File: config.mk
export PLATFORM = ihp-sg13g2
export DESIGN_NAME = pc_sequencer
export DESIGN_NICKNAME = d
export VERILOG_FILES = /design/src/rtl/pc_sequencer.sv
export SDC_FILE = /design/constraint.sdc
export NUM_CORES = 1
export LEC_CHECK = 0
export BUFFER_PORTS_ARGS = -buffer_cell sg13g2_buf_2
export CAP_MARGIN = 10
export CORE_MARGIN = 24
export CORE_UTILIZATION = 56
export DETAILED_ROUTE_END_ITERATION = 6
export GPL_ROUTABILITY_DRIVEN = 1
export PLACE_DENSITY = 0.89
export SETUP_SLACK_MARGIN = 0.02
export SLEW_MARGIN = 20
export SYNTH_ARGS = -nofsm -noshare
export SYNTH_HDL_FRONTEND = slang
export SYNTH_SLANG_ARGS = --single-unit
export TNS_END_PERCENT = 10
File: constraint.sdc
create_clock -name clk -period 2.5 [get_ports clk]
set_input_delay 0.5 -clock clk [delete_from_list [all_inputs] [get_ports clk]]
set_output_delay 0.5 -clock clk [all_outputs]
set_load 0.01 [all_outputs]
File: src/rtl/pc_sequencer.sv
// Fetch-side PC controller: owns the architectural PC and sequences boot, sequential
// fetch, branch redirect with a single flush bubble, stall and halt/resume.
module pc_sequencer #(
    parameter logic [31:0] RESET_PC = 32'h0000_0000,
    parameter logic [31:0] PC_INC   = 32'd4
) (
    input  logic        clk,
    input  logic        rst,
    input  logic        stall,
    input  logic        br_valid,
    input  logic [0:31] br_target,
    input  logic        halt,
    input  logic        resume,
    input  logic        imem_ack,
    output logic        imem_req,
    output logic [0:31] imem_addr,
    output logic        fetch_valid,
    output logic [0:31] fetch_pc,
    output logic        halted,
    output logic [1:0]  fsm_state
);

    typedef enum logic [1:0] {
        BOOT  = 2'd0,
        FETCH = 2'd1,
        REDIR = 2'd2,
        HALT  = 2'd3
    } state_t;

    state_t      state;
    logic [0:31] pc;
    logic [0:31] br_aligned;

    // Handshake: imem_req may drop in any cycle; a transfer happens only on an edge
    // where imem_req and imem_ack are both high, and that edge advances the PC.
    assign imem_req   = (state == FETCH) & ~stall & ~br_valid & ~halt;
    assign imem_addr  = pc;
    assign fsm_state  = state;
    // Bit 0 is the MSB, so the two word-offset bits sit at the right-hand end.
    assign br_aligned = br_target & 32'hFFFF_FFFC;

    always_ff @(posedge clk or posedge rst) begin
        if (rst) begin
            state       <= BOOT;
            pc          <= RESET_PC;
            fetch_valid <= 1'b0;
            fetch_pc    <= RESET_PC;
            halted      <= 1'b0;
        end else begin
            fetch_valid <= 1'b0;
            case (state)
                BOOT: begin
                    state  <= FETCH;
                    halted <= 1'b0;
                end
                FETCH: begin
                    if (br_valid) begin
                        pc    <= br_aligned;
                        state <= REDIR;
                    end else if (halt) begin
                        state  <= HALT;
                        halted <= 1'b1;
                    end else if (!stall && imem_ack) begin
                        pc          <= pc + PC_INC;
                        fetch_pc    <= pc;
                        fetch_valid <= 1'b1;
                    end
                end
                REDIR: begin
                    if (br_valid) begin
                        pc <= br_aligned;
                    end else if (halt) begin
                        state  <= HALT;
                        halted <= 1'b1;
                    end else begin
                        state <= FETCH;
                    end
                end
                HALT: begin
                    // Simultaneous halt and resume keeps the core parked.
                    if (resume && !halt) begin
                        state  <= FETCH;
                        halted <= 1'b0;
                    end
                end
                default: begin
                    state  <= BOOT;
                    halted <= 1'b0;
                end
            endcase
        end
    end

endmodule

==> results.sh <==
export IMPL_drtPass1Iterations=5
export IMPL_synth_area_um2=5877
export IMPL_grt_pass1_wl_um=21720
export IMPL_cp_end_kind="flip-flop"
export IMPL_port_buffers=101
export IMPL_netlist_instances=351
export IMPL_numCtsBuffers=17
export IMPL_finalWirelength_um=14140
export IMPL_critical_path_class="reg2reg"
export IMPL_finalSetupViolations=0
export IMPL_yosysMostFrequentCell="dfrbpq_1"
export IMPL_cts_sinks=64
export IMPL_synth_cell_type_count=26
export IMPL_n_antenna_cell=0
export IMPL_clk_path_buf_depth=2
export IMPL_tightest_slew_ps=453.0
export IMPL_dieArea_um2=22630
export IMPL_drtIter0Drc=308
export IMPL_place_ws_ps=674.8
export IMPL_start_util_pct=58.49
export IMPL_max_cap_viol_count=0
export IMPL_slew_headroom_pct=81.93
export IMPL_rows=26
export IMPL_worst_ir_drop_vdd_mv=4.913
export IMPL_fin_skew_ps=2.498
export IMPL_ys_seq_elements=64
export IMPL_drv_fanout=1
export IMPL_fin_hold_ws_ps=283.9
export IMPL_setup_ws_ps=682.1
export IMPL_crit_required_ps=2710
export IMPL_post_cts_resized=0
export IMPL_grt_max_degree=17
export IMPL_ctsHtreeMaxLevel=4
export IMPL_tritoncts="built"
export IMPL_clock_latency_ps=330
export IMPL_status="finished with violations"
export IMPL_metal2_length_um=7309
export IMPL_wl_per_cell_um=29.10
export IMPL_critical_path_arrival_ps=2030
export IMPL_p_leak_nw=224.5
export IMPL_powerDensity_nw_per_um2=573.7
export IMPL_crit_chain="nand4_1 -> nor4_2 -> buf_1 -> buf_1 -> nand3_1 -> or4_1 -> nand4_1"
export IMPL_syn_to_final_growth_pct=24.70
export IMPL_die_x_um=150.4
export IMPL_wl_metal3_um=6071
export IMPL_synth_area_leader_cell="dfrbpq_1"
export IMPL_dieHeight_um=150.4
export IMPL_grt_antenna_before_repair=0
export IMPL_root_buffer="buf_4"
export IMPL_hold_viol_final=0
export IMPL_io_pins=108
export IMPL_yosys_warnings=1
export IMPL_place_gp_congestion=0.5410
export IMPL_ys_dominant_reg_cell="dfrbpq_1"
export IMPL_max_stage_delay_ps=370
export IMPL_synth_top_area_share_pct=53.35
export IMPL_synthTopCellsByCount="dfrbpq_1 (64), o21ai_1 (42), nand3_1 (28)"
export IMPL_n_tap_cell=0
export IMPL_metal4_length_um=738
export IMPL_fmaxAchievable_mhz=550.1
export IMPL_post_cts_repair_setup_buffers=0
export IMPL_utilization_pct=72.93
export IMPL_violations="max-fanout violations"
export IMPL_ant_nets=0
export IMPL_num_vias=3112
export IMPL_fin_tns_setup_ps=0
export IMPL_slew_violations=0
export IMPL_vias_per_cell=6.403
export IMPL_cp_slowest_cell="nor4_2"
export IMPL_fin_crit_ps=1818
export IMPL_grt_pass1_vias=3197
export IMPL_synth_area_leaders="dfrbpq_1 (53%), o21ai_1 (6.5%), mux2_1 (5.9%)"
export IMPL_rsz0062_at_grt="false"
export IMPL_worstPathMaxFanout=7
export IMPL_clk_pin_slew_ps=30
export IMPL_drc=0
export IMPL_cp_start_kind="flip-flop"
export IMPL_core_area_um2=10050
export IMPL_grt_util_all_layers_pct=8.839
export IMPL_fin_crit_sh_pct=72.72
export IMPL_final_layout_size_suffix_gt1_share_pct=25.93
export IMPL_nNetsFinal=527
export IMPL_syn_area_per_cell_um2=16.74
export IMPL_cts_hold_buf=0
export IMPL_grt_overflow=0
export IMPL_min_path_type="reg2reg"
export IMPL_synth_yosys_seq_area_share_pct=53.35
export IMPL_place_hpwl_um=11400
==> through the flow <==
| stage | area, µm² | total power, W | std cells |
|---|---|---|---|
| 3_3_place_gp | 6936 | 0.003399 | 469 |
| 4_1_cts | 7328 | 0.004232 | 486 |
| 3_5_place_dp | 6936 | 0.003474 | 469 |
| 6_report | 7328 | 0.004205 | 486 |
| 2_1_floorplan | 5899 | 0.002843 | 354 |
| 5_1_grt | 7328 | 0.004451 | 486 |
==> cells in the final DEF, fill, tap and decap left out, types with 14 or more instances in the layout <==
cell      synthesis  final
buf_1            24     35
inv_1            19     19
dfrbpq_1         64     64
mux2_1           19     19
nand3_1          28     28
nand4_1          17     17
a21oi_1          18     18
buf_8             0     17
a22oi_1          14     14
o21ai_1          42     42
nor2_1           19     19
buf_2             4    107
nand2_1          27     27
==> report_power, final <==
part	switching [W]	internal (W)	total, W
registers	0.000275	0.00201	0.00229
logic	0.000629	0.000536	0.00117
clock network	0.000270	0.000481	0.000751
==> cell families (layout without fill, tap and decap cells) <==
group	Yosys count	count (layout)	synth area share, %
compound gates	86	86	14.56
buf+inv	47	179	5.342
flops	64	64	53.35
mux	19	19	5.867
other cells	1	4	0.1235
simple gates	134	134	20.75
==> sequential cells by signal, summed over array words and instances, names as in the netlist <==
name / flops
halted: 1
fsm_state: 2
fetch_pc: 30
fetch_valid: 1
imem_addr: 30
==> worst max-delay path: cells and delay by family (launching register included) <==
family / cells / cell delay (ps)
buffers and inverters: 2 / 400
flip-flops: 1 / 260
AND/OR/NAND/NOR: 5 / 1030
==> final timing paths <==
check	startpoint	to	slack (ps)	cells after the start
max reg2reg	imem_addr[28]	imem_addr[11]	680	7
min	fetch_pc[25]	fetch_pc[25]	280	2
min in group asynchronous	rst	halted	540	2
max in group asynchronous	rst	imem_addr[28]	1430	4
max	imem_addr[28]	imem_addr[11]	680	7
min reg2reg	fetch_pc[25]	fetch_pc[25]	280	2
==> routing by layer <==
metal	global-route usage, %	part of all wire (%)	up-vias
Metal2	22.98	52	1395
Metal1	-	-	1569
Metal3	13.11	43	144
Metal4	0.4735	5.2	4
Metal5	0	0.16	-
==> layout make-up <==
class / count / area (µm²)
fillers: 446 / 2720
clock buffers: 17 / 391.9
repair buffers: 143 / 1248
flip-flops and latches: 64 / 3135
tie cells: 4 / 29.03
inverters: 19 / 103.4
multi-input cells: 239 / 2420
Power figures use the tool's default switching activity.
